===== src/rtl/seg_pkg.sv =====
// Shared seven-segment constants and encoder for the display blocks.
package seg_pkg;

  localparam int unsigned SEG_W     = 7;
  localparam int unsigned SEG_OUT_W = 9;

  localparam logic [SEG_W-1:0] SEG_0     = 7'h3F;
  localparam logic [SEG_W-1:0] SEG_1     = 7'h06;
  localparam logic [SEG_W-1:0] SEG_2     = 7'h5B;
  localparam logic [SEG_W-1:0] SEG_3     = 7'h4F;
  localparam logic [SEG_W-1:0] SEG_4     = 7'h66;
  localparam logic [SEG_W-1:0] SEG_5     = 7'h6D;
  localparam logic [SEG_W-1:0] SEG_6     = 7'h7D;
  localparam logic [SEG_W-1:0] SEG_7     = 7'h07;
  localparam logic [SEG_W-1:0] SEG_8     = 7'h7F;
  localparam logic [SEG_W-1:0] SEG_9     = 7'h6F;
  localparam logic [SEG_W-1:0] SEG_BLANK = 7'h00;

  // gfedcba, active-high; anything outside 0..9 is blanked
  function automatic logic [SEG_W-1:0] seg7_enc(input logic [3:0] d);
    case (d)
      4'd0:    seg7_enc = SEG_0;
      4'd1:    seg7_enc = SEG_1;
      4'd2:    seg7_enc = SEG_2;
      4'd3:    seg7_enc = SEG_3;
      4'd4:    seg7_enc = SEG_4;
      4'd5:    seg7_enc = SEG_5;
      4'd6:    seg7_enc = SEG_6;
      4'd7:    seg7_enc = SEG_7;
      4'd8:    seg7_enc = SEG_8;
      4'd9:    seg7_enc = SEG_9;
      default: seg7_enc = SEG_BLANK;
    endcase
  endfunction

endpackage


===== src/rtl/segment_timer_if.sv =====
// Button inputs and display outputs of the segment timer.
interface segment_timer_if #(
  parameter int unsigned LED_W = 8
);
  import seg_pkg::*;

  logic                 hold;
  logic                 clear;
  logic                 dir;
  logic [SEG_OUT_W-1:0] seg_led_1;
  logic [SEG_OUT_W-1:0] seg_led_2;
  logic [LED_W-1:0]     led;
  logic                 running;
  logic                 done;

  modport master (
    output hold, clear, dir,
    input  seg_led_1, seg_led_2, led, running, done
  );

  modport slave (
    input  hold, clear, dir,
    output seg_led_1, seg_led_2, led, running, done
  );

endinterface


===== src/rtl/bcd_digit.sv =====
// One mod-N up/down digit with synchronous load and a carry/borrow flag.
module bcd_digit #(
  parameter  int unsigned N = 10,
  localparam int unsigned W = $clog2(N)
) (
  input  logic         clk,
  input  logic         rst,
  input  logic         load,
  input  logic [W-1:0] load_val,
  input  logic         inc,
  input  logic         dec,
  output logic [W-1:0] q,
  output logic         wrap_out_c
);

  // Carry on the last step up, borrow on the step below zero
  assign wrap_out_c = (inc && (q == W'(N - 1))) || (dec && (q == '0));

  // Digit register: load beats inc, inc beats dec
  always_ff @(posedge clk) begin
    if (rst) begin
      q <= '0;
    end else if (load) begin
      q <= load_val;
    end else if (inc) begin
      q <= (q == W'(N - 1)) ? '0 : q + W'(1);
    end else if (dec) begin
      q <= (q == '0) ? W'(N - 1) : q - W'(1);
    end
  end

endmodule


===== src/rtl/segment_timer.sv =====
// mm:ss up/down timer with 7-seg seconds and an active-low minute LED bar.
module segment_timer
  import seg_pkg::*;
#(
  parameter int unsigned CLK_HZ  = 12_000_000,
  parameter int unsigned TICK_HZ = 1,
  parameter int unsigned MAX_MIN = 8,
  parameter int unsigned LED_W   = 8,
  parameter bit          WRAP    = 1'b0
) (
  input logic            clk,
  input logic            rst,
  segment_timer_if.slave bus
);

  localparam int unsigned DIV   = CLK_HZ / TICK_HZ;
  localparam int unsigned DIV_W = $clog2(DIV);
  localparam int unsigned MIN_W = $clog2(MAX_MIN + 1);
  localparam int unsigned SU_W  = $clog2(10);
  localparam int unsigned ST_W  = $clog2(6);

  logic                 hold_s1, hold_s2, hold_prev;
  logic                 clr_s1, clr_s2;
  logic                 running_q, done_q;
  logic [DIV_W-1:0]     div_q;
  logic [MIN_W-1:0]     min_q;
  logic [SU_W-1:0]      sec_u;
  logic [ST_W-1:0]      sec_t;
  logic [SEG_OUT_W-1:0] seg1_q, seg2_q;
  logic [LED_W-1:0]     led_q;

  logic             hold_rise_c, clr_c, dir_c, tick_c;
  logic             hit_c, at_term_c, term_c, load_c;
  logic [MIN_W-1:0] term_min_c, reload_min_c;
  logic             u_inc_c, u_dec_c, u_wrap_c;
  logic             t_inc_c, t_dec_c, t_wrap_c;

  // Step qualification and terminal detection for the current value
  always_comb begin
    hold_rise_c  = hold_s2 & ~hold_prev;
    clr_c        = clr_s2;
    dir_c        = bus.dir;
    tick_c       = running_q && (div_q == DIV_W'(DIV - 1));
    term_min_c   = dir_c ? '0 : MIN_W'(MAX_MIN);
    reload_min_c = dir_c ? MIN_W'(MAX_MIN) : '0;
    at_term_c    = (sec_u == '0) && (sec_t == '0) && (min_q == term_min_c);
    hit_c        = 1'b0;
    if (dir_c) begin
      hit_c = (min_q == '0) && (sec_t == '0) && (sec_u == SU_W'(1));
    end else begin
      hit_c = (min_q == MIN_W'(MAX_MIN - 1)) && (sec_t == ST_W'(5)) && (sec_u == SU_W'(9));
    end
    // A tick while already at terminal (after a dir flip) is treated as reaching it
    term_c = tick_c && (hit_c || at_term_c);
    load_c = clr_c || term_c;
  end

  // Kept as separate assigns so the carry chain through the digits stays acyclic
  assign u_inc_c = tick_c && !dir_c && !term_c;
  assign u_dec_c = tick_c && dir_c && !term_c;
  assign t_inc_c = u_inc_c && u_wrap_c;
  assign t_dec_c = u_dec_c && u_wrap_c;

  bcd_digit #(.N(10)) u_sec_u (
    .clk        (clk),
    .rst        (rst),
    .load       (load_c),
    .load_val   ('0),
    .inc        (u_inc_c),
    .dec        (u_dec_c),
    .q          (sec_u),
    .wrap_out_c (u_wrap_c)
  );

  bcd_digit #(.N(6)) u_sec_t (
    .clk        (clk),
    .rst        (rst),
    .load       (load_c),
    .load_val   ('0),
    .inc        (t_inc_c),
    .dec        (t_dec_c),
    .q          (sec_t),
    .wrap_out_c (t_wrap_c)
  );

  // Two-flop button synchronisers plus hold edge history
  always_ff @(posedge clk) begin
    if (rst) begin
      hold_s1   <= 1'b0;
      hold_s2   <= 1'b0;
      hold_prev <= 1'b0;
      clr_s1    <= 1'b0;
      clr_s2    <= 1'b0;
    end else begin
      hold_s1   <= bus.hold;
      hold_s2   <= hold_s1;
      hold_prev <= hold_s2;
      clr_s1    <= bus.clear;
      clr_s2    <= clr_s1;
    end
  end

  // Tick divider, parked at zero whenever the timer is not counting
  always_ff @(posedge clk) begin
    if (rst || clr_c || !running_q || tick_c) begin
      div_q <= '0;
    end else begin
      div_q <= div_q + DIV_W'(1);
    end
  end

  // Minutes: loads on clear/terminal, otherwise follows tens-of-seconds carry/borrow
  always_ff @(posedge clk) begin
    if (rst) begin
      min_q <= '0;
    end else if (clr_c) begin
      min_q <= reload_min_c;
    end else if (term_c) begin
      min_q <= WRAP ? reload_min_c : term_min_c;
    end else if (t_wrap_c && !dir_c) begin
      min_q <= min_q + MIN_W'(1);
    end else if (t_wrap_c && dir_c) begin
      min_q <= min_q - MIN_W'(1);
    end
  end

  // Run/stop control and the terminal pulse
  always_ff @(posedge clk) begin
    if (rst) begin
      running_q <= 1'b0;
      done_q    <= 1'b0;
    end else begin
      done_q <= !clr_c && term_c;
      if (clr_c) begin
        running_q <= 1'b0;
      end else if (term_c && !WRAP) begin
        running_q <= 1'b0;
      end else if (hold_rise_c) begin
        if (running_q) begin
          running_q <= 1'b0;
        end else if (WRAP || !at_term_c) begin
          running_q <= 1'b1;
        end
      end
    end
  end

  // Display registers, one cycle behind the digit state
  always_ff @(posedge clk) begin
    if (rst) begin
      seg1_q <= {2'b00, SEG_0};
      seg2_q <= {2'b00, SEG_0};
      led_q  <= '1;
    end else begin
      seg1_q <= {2'b00, seg7_enc(4'(sec_t))};
      seg2_q <= {2'b00, seg7_enc(4'(sec_u))};
      for (int i = 0; i < int'(LED_W); i++) begin
        led_q[i] <= !(i < int'(min_q));
      end
    end
  end

  assign bus.seg_led_1 = seg1_q;
  assign bus.seg_led_2 = seg2_q;
  assign bus.led       = led_q;
  assign bus.running   = running_q;
  assign bus.done      = done_q;

endmodule


===== src/flat_wrapper.sv =====
// flat-port wrapper written by rule: the top's interface ports become plain ports
module segment_timer_flat import seg_pkg::*;
#(
  parameter int unsigned CLK_HZ  = 12_000_000,
  parameter int unsigned TICK_HZ = 1,
  parameter int unsigned MAX_MIN = 8,
  parameter int unsigned LED_W   = 8,
  parameter bit          WRAP    = 1'b0
)
  (clk, rst, bus_hold, bus_clear, bus_dir, bus_seg_led_1, bus_seg_led_2, bus_led, bus_running, bus_done);
  segment_timer_if #(.LED_W(LED_W)) bus_i ();
  input logic clk;
  input logic rst;
  input wire logic [$bits(bus_i.hold)-1:0] bus_hold;
  input wire logic [$bits(bus_i.clear)-1:0] bus_clear;
  input wire logic [$bits(bus_i.dir)-1:0] bus_dir;
  output wire logic [$bits(bus_i.seg_led_1)-1:0] bus_seg_led_1;
  output wire logic [$bits(bus_i.seg_led_2)-1:0] bus_seg_led_2;
  output wire logic [$bits(bus_i.led)-1:0] bus_led;
  output wire logic [$bits(bus_i.running)-1:0] bus_running;
  output wire logic [$bits(bus_i.done)-1:0] bus_done;
  assign bus_i.hold = bus_hold;
  assign bus_i.clear = bus_clear;
  assign bus_i.dir = bus_dir;
  assign bus_seg_led_1 = bus_i.seg_led_1;
  assign bus_seg_led_2 = bus_i.seg_led_2;
  assign bus_led = bus_i.led;
  assign bus_running = bus_i.running;
  assign bus_done = bus_i.done;
  segment_timer #(.CLK_HZ(CLK_HZ), .TICK_HZ(TICK_HZ), .MAX_MIN(MAX_MIN), .LED_W(LED_W), .WRAP(WRAP)) u_core (.clk(clk), .rst(rst), .bus(bus_i));
endmodule

===== config.mk =====
export PLATFORM = asap7
export DESIGN_NAME = segment_timer_flat
export DESIGN_NICKNAME = d
export VERILOG_FILES = /design/src/rtl/seg_pkg.sv /design/src/rtl/segment_timer_if.sv /design/src/rtl/bcd_digit.sv /design/src/rtl/segment_timer.sv /design/src/flat_wrapper.sv
export SDC_FILE = /design/constraint.sdc
export NUM_CORES = 1
export LEC_CHECK = 0
export BUFFER_PORTS_ARGS = -buffer_cell BUFx2_ASAP7_75t_R
export CAP_MARGIN = 5
export CORE_UTILIZATION = 35
export CORNER = BC
export DETAILED_ROUTE_END_ITERATION = 10
export GPL_TIMING_DRIVEN = 0
export PLACE_DENSITY = 0.63
export SYNTH_ARGS = -nofsm -noshare
export SYNTH_HDL_FRONTEND = slang
export SYNTH_HIERARCHICAL = 1
export SYNTH_MINIMUM_KEEP_SIZE = 0
export SYNTH_SLANG_ARGS = --single-unit

===== constraint.sdc =====
# times in ps, capacitances in fF
create_clock -name clk -period 430 [get_ports clk]
set_input_delay 64.5 -clock clk [delete_from_list [all_inputs] [get_ports clk]]
set_output_delay 64.5 -clock clk [all_outputs]
set_load 1 [all_outputs]

Yosys cells after proc, flatten, opt, wreduce, memory -nomap -nowiden. Memory sizes are Yosys's and may differ from the RTL's. A register that Yosys moved wholly into a read port is not among the register bits. Index checks and enable logic that the tools add are counted.

Add/subtract/negate cells: 7. Reductions and logical operators: 48. Eq/ne operators: 6. Mux-type cells: 17. Bitwise gates (word level): 2. Magnitude comparators: 8.

Operators with widths (count): 2-to-1 mux 4 bit (10); adder 24 x 1 -> 24 bit, second input constant (1); == test 24 bit, second input constant (1); logical AND 1 bit (21); less-than comparator 3 x 4 -> 1 bit, first input constant (4); zero test 1 bit (12); 2-to-1 mux 3 bit (4); adder 4 x 1 -> 4 bit, second input constant (2); zero test 4 bit (2); less-than comparator 1 x 4 -> 1 bit, first input constant (2); less-than comparator 2 x 4 -> 1 bit, first input constant (2); subtractor 4 x 1 -> 4 bit, second input constant (2); logical OR 1 bit (7); == test 4 x 1 -> 1 bit, second input constant (1); == test 4 x 3 -> 1 bit, second input constant (1); == test 4 bit (1); == test 4 bit, second input constant (1); nonzero test 2 bit (2); nonzero test 4 bit (1); adder 3 x 1 -> 3 bit, second input constant (1); == test 3 bit, second input constant (1); zero test 3 bit (1); 2-to-1 mux 1 bit (3); OR reduction 3 bit (1); 4 further kinds (4).

Logic and storage cells: 104. Output and inout bits: 28. Register bits after elaboration: 54. Memories kept: 2. Input port bits: 5. ROM bits: 168.

Memory list: (no name shown) (words 16, width 7, read ports 1, clocked after Yosys merged registers in 1, wr ports 0, line seg_pkg.sv:21) `case (d)`; (no name shown) (words 8, width 7, read ports 1, clocked after Yosys merged registers in 1, wr ports 0, line seg_pkg.sv:21).

Depth between registers and ports, before layout. Gate-level depths: netlist of the first run.

Depth after elaboration: 18. Gate-level depth with buffers: 19. Depth with buffers taken out: 15.

Hierarchy. The synthesis of the first run kept the hierarchy.

Modules (own cells, without submodules): segment_timer (area each 37.310 µm², sequential area each 16.621 µm², instances 1, cells each 289); bcd_digit (u_core.u_sec_u) (area each 5.774 µm², sequential area each 1.166 µm², instances 1, cells each 49); bcd_digit (u_core.u_sec_t) (area each 4.053 µm², sequential area each 0.875 µm², instances 1, cells each 37).

Worst setup path after synthesis of the first run. Ideal clock, no wire load.

Path kind: register to register. Start point: register u_core.u_sec_t.q[1]. End point: register u_core.min_q[2]. Arrival: 375.3 ps. Buffers on the path: 3. Stages on the path, launching flop included: 19. Path slack: 39.4 ps. Clock period less this slack: 390.6 ps. Library setup time: 15.3 ps. Data required time: 414.7 ps. Cells stage by stage: DFFHQNx1 > INVx1 > BUFx2 > NOR2x1 > AND4x1 > AO32x1 > NOR2x1 > AND2x2 > AND2x4 > AO21x1 > AND3x1 > AND3x1 > BUFx6f > AND3x1 > OA21x2 > BUFx2 > OA21x2 > XNOR2x2 > AND3x1.

Word-level cells in the longest chain between the ends: 17. Elaborated cells on any way between the ends: 28. Classes of those cells: eq/ne (1); mux (4); reduce/logical (23).

Ends and longest elaborated chain: start: declaration (line bcd_digit.sv:12) `output logic [W-1:0] q,`; start signal: assignment (line bcd_digit.sv:24) `q <= load_val;`; start signal: assignment (line bcd_digit.sv:26) `q <= (q == W'(N - 1)) ? '0 : q + W'(1);`; start signal: assignment (line bcd_digit.sv:28) `q <= (q == '0) ? W'(N - 1) : q - W'(1);`; == test 3 bit or zero test 3 bit (tied branches) (line segment_timer.sv:51, segment_timer.sv:46, segment_timer.sv:49); logical AND 1 bit (on tied branches) (2 in series) (line segment_timer.sv:51, segment_timer.sv:49); 2-to-1 mux 1 bit (line segment_timer.sv:48) `if (dir_c) begin`; logical OR 1 bit * (line segment_timer.sv:54) `term_c = tick_c && (hit_c || at_term_c);`; logical AND 1 bit * (line segment_timer.sv:54); zero test 1 bit * (line segment_timer.sv:59) `assign u_inc_c = tick_c && !dir_c && !term_c;`; logical AND 1 bit * (line segment_timer.sv:59); via u_core.u_inc_c (line segment_timer.sv:35) `logic u_inc_c, u_dec_c, u_wrap_c;`; [... 2 more ...]; via u_core.u_wrap_c (line segment_timer.sv:35); [... 1 more ...]; via u_core.t_inc_c (line segment_timer.sv:36) `logic t_inc_c, t_dec_c, t_wrap_c;`; logical AND 1 bit * (line bcd_digit.sv:17) `assign wrap_out_c = (inc && (q == W'(N - 1))) || (dec && (q == '0));`; logical OR 1 bit * (line bcd_digit.sv:17); via u_core.t_wrap_c (line segment_timer.sv:36); logical AND 1 bit (line segment_timer.sv:120) `end else if (t_wrap_c && !dir_c) begin`; 2-to-1 mux 4 bit (line segment_timer.sv:120); 2-to-1 mux 4 bit (line segment_timer.sv:118) `end else if (term_c) begin`; 2-to-1 mux 4 bit (line segment_timer.sv:116) `end else if (clr_c) begin`; end signal: assignment (line segment_timer.sv:117) `min_q <= reload_min_c;`; end signal: assignment (line segment_timer.sv:119) `min_q <= WRAP ? reload_min_c : term_min_c;`; end signal: assignment (line segment_timer.sv:121) `min_q <= min_q + MIN_W'(1);`; end: declaration (line segment_timer.sv:26) `logic [MIN_W-1:0] min_q;`.

The timed path passes the listed nets; every way through them passes the cells marked *. A chain may end at the register's enable or synchronous reset.

Worst setup path in the final report of the first run. Same ends and word-level chain as after synthesis.

==> results of run 1 <==
-- worst max-delay path: stages (launching register included) --
cell,delay (ps)
DFFHQNx1,52
INVx1,21
BUFx2,25
NOR2x1,14
AND4x1,19
AO32x1,32
NOR2x1,17
AND2x2,24
AND2x4,18
AO21x1,14
AND3x1,20
AND3x1,21
BUFx6f,16
AND3x1,18
OA21x2,15
BUFx2,20
OA21x2,19
XNOR2x2,20
AND3x1,18
-- final cells by class --
type,count,area [sq um],area share (%)
repair buffers,28,2.04,3.80
clock buffers,13,1.53,2.85
inverters,51,2.39,4.45
plain buffers,25,2.04,3.80
flip-flops and latches,64,18.7,34.7
clock inverters,2,0.146,0.271
multi-input cells,234,24.0,44.7
well taps,84,2.45,4.56
tie cells,11,0.481,0.895
-- worst paths after layout --
kind	start	endpoint	cells past startpoint
setup / recovery	u_core/u_sec_t/q[1]	u_core/min_q[2]	18
hold / removal	bus_hold	u_core/hold_s1	2
setup reg to reg	u_core/u_sec_t/q[1]	u_core/min_q[2]	18
hold reg to reg	u_core/clr_s1	u_core/clr_c	1
-- kinds of logic after synthesis --
logic type / count (synthesis) / share of synthesized area, %
adders and majority gates: 1 / 0.278
DFF: 64 / 39.6
and+or+nand+nor: 155 / 31.1
xor gates and xnor gates: 15 / 5.10
other: 1 / 0.0928
AOI/OAI and AO/OA: 63 / 14.4
buffers and inverters: 76 / 9.40
-- synth_stat cells, drive strengths merged (2+ instances only) --
master,number
OR3,23
NOR2,15
AO221,2
AND4,7
AO32,2
AND2,16
AOI21,5
NOR3,3
OAI21,6
OR4,9
DFFHQN,64
AND3,33
OR5,6
OR2,12
AOI22,2
AO21,23
OA211,8
INV,51
OA21,11
NAND2,30
BUF,25
XNOR2,9
AOI211,2
XOR2,6
-- metrics by stage --
stage	instances	setup WS, ps
2_1_floorplan	385	39.4
6_report	512	14.7
3_5_place_dp	497	16.2
5_1_grt	512	1.27
4_1_cts	512	17.8
3_3_place_gp	497	18.5
-- sequential cells by signal (all words and copies together) (netlist names) --
| register | flops |
|---|---|
| u_core/bus.led | 8 |
| u_core/bus.seg_led_1 | 7 |
| u_core/div_q | 24 |
| u_core/hold_prev | 1 |
| u_core/u_sec_t/q | 3 |
| u_core/bus.done | 1 |
| u_core/bus.running | 1 |
| u_core/min_q | 4 |
| u_core/u_sec_u/q | 4 |
| u_core/hold_s1 | 1 |
| u_core/clr_c | 1 |
| u_core/bus.seg_led_2 | 7 |
| u_core/hold_s2 | 1 |
| u_core/clr_s1 | 1 |
-- layer usage --
metal / part of all wire, % / vias to the layer above
M5: 3.7 / 0
M4: 6.5 / 27
M2: 43 / 1568
M1: - / 1333
M3: 46 / 111
M7: 0 / -
M6: 0 / 0
-- power by group through the flow --
stage	clock (uW)	sequential, uW	combinational, uW
floorplan	0	241	37.0
global placement	0	242	44.9
detailed placement	0	242	45.2
CTS	172	234	45.3
global route	178	234	47.5
finish	169	234	45.0
==> results.toml, run 1 <==
[run]
cap_viol_max_count = 0

[yosys]
synth-seq-cells = 64
ys_types = 39
netlist_instances = 375
synthTopCellsByArea = "DFFHQNx1 40%, AND3x1 6.1%, NAND2x1 5.6%, AO21x1 4.3%, INVx1 4.3%"
syn_avg_cell_area_sq_um = 0.126
ys.flop_type = "DFFHQNx1"
async_flop_share_pct = 0
yosysWarnings = 35
synth_top_cell_by_area = "DFFHQNx1"
synth_area_sq_um = 47.1
ys_seq_area_share_pct = 39.6
synth_top_area_share_pct = 39.6

[global_route]
use_m3_pct = 9.81
m4_usage_pct = 1.78
overflow = 0
grt_pass1_vias = 2836
grt_max_degree = 12
use_m2_pct = 11.0
busiest_layer = "M2"
track_usage_pct = 5.10
grt_first_pass_wirelength_mm = 1.22

[sta]
finalHoldViolCount = 0
max_freq_mhz = 2410
finalCritPeriodShare_pct = 96.6
tns_ps = 0
max_slew.worst_pin.slew_ps = 62.1
slew_viol_final = 0
rsz0062_at_grt = "no"
fin_worst_skew_ps = 2.81
finalCriticalPeriod_ps = 415
whs_ps = 30.4
setup_violations = 0
relSlewSlack_pct = 80.6

[placement]
port_buffers = 28
place_area_sq_um = 52.1
gp_congestion = 0.526
hpwl_um = 543

[die]
dieHeight_um = 13.6
die_x_um = 13.6
placeableCoreArea_sq_um = 131
start_util_pct = 36.0
num_rows = 42
pin_count = 33
die_area_sq_um = 185

[detailed_routing]
first_iter_violations = 67
vias_per_cell = 5.94
firstDrtPassIters = 4
drt_wl_total_um = 721
wl_m3_um = 335
avgRoutedWirePerCell_um = 1.41
ant_nets = 0
route.m4.wl_um = 47
wl_m2_um = 310
vias = 3039
drc = 0

[cells_and_area]
postLayoutCellArea_sq_um = 53.7
final_nets = 429
final_cell_mix = "64 x DFFHQNx1, 52 x BUFx2, 46 x INVx1"
n_fill_cell = 642
layout_commonest_cell = "DFFHQNx1"
num_antenna_cells = 0
fin_util_pct = 41.0
area_growth_pct = 14.0
drive_above_1_share_pct = 33.9

[clock_tree]
cts_made_buffers = 9
cts_root_buffer = "BUFx4"
path_clk_slew_ps = 16
cts_hold_buf = 0
cts_tree = "done"
clk_latency_ps = 46
cts_setup_buffers = 0
clk_path_buf_depth = 2
cts_resized = 0
cts_num_sinks = 64
h-tree-depth = 3

[critical_path]
reg2reg_slack_ps = 15
critPathRequiredTime_ps = 468
crit_type = "reg2reg"
cp.arrival_ps = 453
cp_max_fo = 8
end_kind = "flop"
cp-start-kind = "flop"

[pwr]
p_leak_uw = 0.0358
p_int_uw = 342
irDropWorstVdd_mv = 2.45
clkPwrFrac_pct = 37.7
switching_share_pct = 23.6
switchingPower_uw = 106
p_total_uw = 447
p_per_area_nw_per_um2 = 8320
pwr-share-comb_pct = 10.1
sequentialPowerShare_pct = 52.3

[outcome]
status = "complete, no violations"

[min_path]
hold_class = "in2reg"
No activity file was read; power rests on OpenSTA's default activity.
==> run 2, diff against run 1 <==
--- a/config.mk
+++ b/config.mk
@@ -11,6 +11,7 @@
 export CORNER = BC
 export DETAILED_ROUTE_END_ITERATION = 10
 export GPL_TIMING_DRIVEN = 0
+export MAX_ROUTING_LAYER = M5
 export PLACE_DENSITY = 0.63
 export SYNTH_ARGS = -nofsm -noshare
 export SYNTH_HDL_FRONTEND = slang
==> results.toml, run 2 (synthesis gave the netlist of run 1 again) <==
[critical_path]
cp_max_fo = 8
rr_endpoint = "u_core/min_q[2]"
cp.arrival_ps = 452
reg2regPathDepth = 18
crit_type = "reg2reg"
critPathRequiredTime_ps = 468
reg2reg_slack_ps = 16
cp-start-kind = "flop"
end_kind = "flop"
reg2reg_from = "u_core/u_sec_t/q[1]"

[min_path]
worstHoldStart = "bus_hold"
hold_class = "in2reg"
hold_path_depth = 2
whs_endpoint = "u_core/hold_s1"

[die]
die_x_um = 13.6
dieHeight_um = 13.6
die_area_sq_um = 185
placeableCoreArea_sq_um = 131
num_rows = 42
pin_count = 33
start_util_pct = 36.0

[cells_and_area]
area_growth_pct = 14.0
final_nets = 429
ff_latch_area_sq_um = 18.7
multi_input_area_sq_um = 24.0
num_antenna_cells = 0
largest_reg_flops = 24
layout_commonest_cell = "DFFHQNx1"
drive_above_1_share_pct = 33.9
n_fill_cell = 642
postLayoutCellArea_sq_um = 53.7
top_register = "u_core/div_q"
final_cell_mix = "64 x DFFHQNx1, 52 x BUFx2, 46 x INVx1"

[sta]
setup_violations = 0
rsz0062_at_grt = "no"
finalCritPeriodShare_pct = 96.3
slew_viol_final = 0
relSlewSlack_pct = 80.5
finalHoldViolCount = 0
fin_worst_skew_ps = 2.70
finalCriticalPeriod_ps = 414
max_slew.worst_pin.slew_ps = 62.4
max_freq_mhz = 2410
whs_ps = 30.4
tns_ps = 0

[pwr]
irDropWorstVdd_mv = 2.46
sequentialPowerShare_pct = 52.2
p_per_area_nw_per_um2 = 8330
p_leak_uw = 0.0358
p_int_uw = 342
pwr-share-comb_pct = 10.0
clkPwrFrac_pct = 37.7
switching_share_pct = 23.7
switchingPower_uw = 106

[outcome]
status = "complete, no violations"

[global_route]
grt_first_pass_wirelength_mm = 1.23
grt_pass1_vias = 2826
grt_max_degree = 12
track_usage_pct = 6.67
overflow = 0

[clock_tree]
cts_setup_buffers = 0
h-tree-depth = 3
path_clk_slew_ps = 16
cts_root_buffer = "BUFx4"
cts_tree = "done"
cts_hold_buf = 0
cts_resized = 0
clk_latency_ps = 46
cts_num_sinks = 64
clk_path_buf_depth = 2
cts_made_buffers = 9

[detailed_routing]
drt_wl_total_um = 724
vias_per_cell = 5.90
route.m4.wl_um = 47
first_iter_violations = 57
drc = 0
wl_m2_um = 311
ant_nets = 0
avgRoutedWirePerCell_um = 1.41
firstDrtPassIters = 3
wl_m3_um = 339
vias = 3022

[run]
cap_viol_max_count = 0

[placement]
hpwl_um = 543
gp_congestion = 0.572
place_area_sq_um = 52.1
port_buffers = 28
[run 2: cell counts in the layout (fill, tap and decap cells not counted)]
No cell type changed its count.
[run 2: worst max path at each step]
stage / from / endpoint / depth (start not counted)
6_report: u_core/u_sec_t/q[1] / u_core/min_q[2] / 18
5_1_grt: u_core/u_sec_t/q[1] / u_core/min_q[2] / 18
4_1_cts: u_core/u_sec_t/q[1] / u_core/min_q[2] / 18
3_5_place_dp: u_core/u_sec_t/q[1] / u_core/min_q[2] / 18
3_3_place_gp: u_core/u_sec_t/q[1] / u_core/min_q[2] / 18
2_1_floorplan: u_core/u_sec_t/q[1] / u_core/min_q[2] / 18
[run 2: routing by layer]
metal  part of all wire [%]  GRT usage, %
M6                        0             -
M3                       47          9.82
M7                        0             -
M2                       43          11.1
M4                      6.5          1.82
M5                      3.5          2.34
[run 2: power groups by stage]
stage,Clock (uW),Sequential (uW),Combinational [uW]
2_1_floorplan,0,241,37.0
3_3_place_gp,0,242,44.9
3_5_place_dp,0,242,45.2
4_1_cts,172,234,45.3
5_1_grt,179,234,47.5
6_report,169,234,45.0
[run 2: layout make-up]
type,instances,share of cell area (%)
plain buffers,25,3.80
clock buffers,13,2.85
clock inverters,2,0.271
inverters,51,4.45
multi-input cells,234,44.7
flip-flops and latches,64,34.7
well taps,84,4.56
tie cells,11,0.895
repair buffers,28,3.80
[run 2: critical path, stage by stage (launching register included)]
cell	delay [ps]
DFFHQNx1	52
INVx1	21
BUFx2	25
NOR2x1	14
AND4x1	18
AO32x1	32
NOR2x1	17
AND2x2	24
AND2x4	18
AO21x1	14
AND3x1	20
AND3x1	21
BUFx6f	16
AND3x1	18
OA21x2	15
BUFx2	20
OA21x2	19
XNOR2x2	20
AND3x1	18
[run 2: metrics by stage]
step	power, uW	util (%)	instances	worst slack (ps)
after floorplan	278	-	385	39.4
after global placement	286	39.7	497	18.4
after detailed placement	287	39.7	497	16.1
after CTS	451	41.0	512	17.7
after global routing	460	41.0	512	1.26
final	447	41.0	512	15.8
==> run 3, diff against run 2 <==
--- a/config.mk
+++ b/config.mk
@@ -9,10 +9,12 @@
 export CAP_MARGIN = 5
 export CORE_UTILIZATION = 35
 export CORNER = BC
+export CTS_CLUSTER_SIZE = 12
 export DETAILED_ROUTE_END_ITERATION = 10
 export GPL_TIMING_DRIVEN = 0
 export MAX_ROUTING_LAYER = M5
 export PLACE_DENSITY = 0.63
+export REMOVE_ABC_BUFFERS = 1
 export SYNTH_ARGS = -nofsm -noshare
 export SYNTH_HDL_FRONTEND = slang
 export SYNTH_HIERARCHICAL = 1
==> results.toml, run 3 (synthesis gave the netlist of run 1 again) <==
[sta]
tns_ps = 0
fin_worst_skew_ps = 2.63
setup_violations = 0
max_freq_mhz = 2470
finalCriticalPeriod_ps = 405
whs_ps = 29.5
finalCritPeriodShare_pct = 94.1
relSlewSlack_pct = 63.9
max_slew.worst_pin.slew_ps = 116
rsz0062_at_grt = "no"
slew_viol_final = 0
finalHoldViolCount = 0

[global_route]
grt_first_pass_wirelength_mm = 1.19
grt_max_degree = 30
grt_pass1_vias = 2736
track_usage_pct = 6.46
overflow = 0

[cells_and_area]
layout_commonest_cell = "DFFHQNx1"
final_nets = 404
final_cell_mix = "64 x DFFHQNx1, 46 x INVx1, 33 x AND3x1"
num_antenna_cells = 0
largest_reg_flops = 24
area_growth_pct = 10.1
drive_above_1_share_pct = 29.8
top_register = "u_core/div_q"

[detailed_routing]
vias = 2978
drt_wl_total_um = 704
wl_m3_um = 328
wl_m2_um = 303
avgRoutedWirePerCell_um = 1.45
drc = 0
route.m4.wl_um = 50
ant_nets = 0
first_iter_violations = 60
vias_per_cell = 6.11
firstDrtPassIters = 4

[die]
num_rows = 42
pin_count = 33
start_util_pct = 36.0
dieHeight_um = 13.6
die_x_um = 13.6
placeableCoreArea_sq_um = 131
die_area_sq_um = 185

[critical_path]
cp_cell_sequence = "INVx3 -> NOR2x1 -> AND4x1 -> AO32x1 -> NOR2x1 -> AND2x2 -> AND2x4 -> AO21x1 -> AND3x1 -> AND3x1 -> AND3x1 -> OA21x2 -> OA21x2 -> XNOR2x2 -> AND3x1"
rr_endpoint = "u_core/min_q[2]"
reg2reg_slack_ps = 25
reg2regPathDepth = 15
crit_end = "u_core/min_q[2]"
crit_family = "simple AND/OR/NAND/NOR gates"
cp.arrival_ps = 443
path_common_cell = "AND3x1"
critPathMaxStageDelay_ps = 63
worstSetupStartpoint = "u_core/u_sec_u/q[2]"
path_depth = 15
crit_buf_inv = 1
reg2reg_from = "u_core/u_sec_u/q[2]"
end_kind = "flop"
cp-start-kind = "flop"
cp_slowest_cell = "DFFHQNx1"
cp_max_fo = 13
crit_type = "reg2reg"
critPathRequiredTime_ps = 468

[pwr]
clkPwrFrac_pct = 39.7
pwr-share-comb_pct = 8.8
switchingPower_uw = 105
sequentialPowerShare_pct = 51.5
irDropWorstVdd_mv = 2.03
p_per_area_nw_per_um2 = 8800
p_leak_uw = 0.0338
p_int_uw = 351
switching_share_pct = 23.0

[placement]
port_buffers = 28
hpwl_um = 502
gp_congestion = 0.549

[clock_tree]
cts_tree = "done"
cts_root_buffer = "BUFx4"
clk_path_buf_depth = 2
cts_num_sinks = 64
cts_hold_buf = 0
h-tree-depth = 3
clk_latency_ps = 46
cts_setup_buffers = 0
cts_made_buffers = 9
cts_resized = 0
path_clk_slew_ps = 16

[run]
cap_viol_max_count = 0

[outcome]
status = "complete, no violations"

[min_path]
hold_class = "in2reg"
-- run 3: changes by cell type in the layout (fill, tap and decap cells not counted) --
| cell | delta |
|---|---|
| BUFx12 | -2 |
| BUFx2 | -23 |
| BUFx24 | +1 |
| BUFx4f | +3 |
| BUFx6f | -3 |
| INVx3 | -1 |
-- run 3: power by group through the flow --
stage / clock network, uW / registers [uW] / logic [uW]
4_1_cts: 184 / 235 / 40.6
2_1_floorplan: 0 / 242 / 31.3
3_3_place_gp: 0 / 243 / 40.3
5_1_grt: 191 / 235 / 42.6
6_report: 181 / 235 / 40.3
3_5_place_dp: 0 / 243 / 40.5
-- run 3: how the worst min path moves through the flow --
stage                        start              to  slack (ps)  cells after the start
finish                   bus_clear   u_core/clr_s1          29                      2
CTS                      bus_clear   u_core/clr_s1          29                      2
floorplan            u_core/clr_s1    u_core/clr_c          32                      1
global route             bus_clear   u_core/clr_s1          27                      2
global placement    u_core/hold_s1  u_core/hold_s2          33                      1
detailed placement  u_core/hold_s1  u_core/hold_s2          33                      1
-- run 3: metal layers --
metal,global-route usage [%],up-vias,part of all wire [%]
M1,-,1283,-
M2,11.3,1561,43
M3,9.06,112,47
M4,1.87,22,7.1
M5,2.18,0,3.0
M6,-,0,0
M7,-,-,0
-- run 3: cell type report --
| type | count | area [sq um] |
|---|---|---|
| fill | 632 | 79.2 |
| tap | 84 | 2.45 |
| inverter | 51 | 2.39 |
| clock buffer | 14 | 1.78 |
| sequential | 64 | 18.7 |
| timing repair buffer | 28 | 2.04 |
| clock inverter | 1 | 0.0729 |
| multi-input combinational | 234 | 24.0 |
| tie | 11 | 0.481 |
-- run 3: per-stage QoR --
stage               util (%)  std cells  setup WS [ps]  cell area [sq um]  total power, uW
floorplan                  -        360           49.0               45.5              274
global placement        38.2        472           25.2               50.0              283
detailed placement      38.2        472           25.4               50.0              283
CTS                     39.6        487           27.3               51.9              460
global route            39.6        487           13.9               51.9              468
finish                  39.6        487           25.2               51.9              456
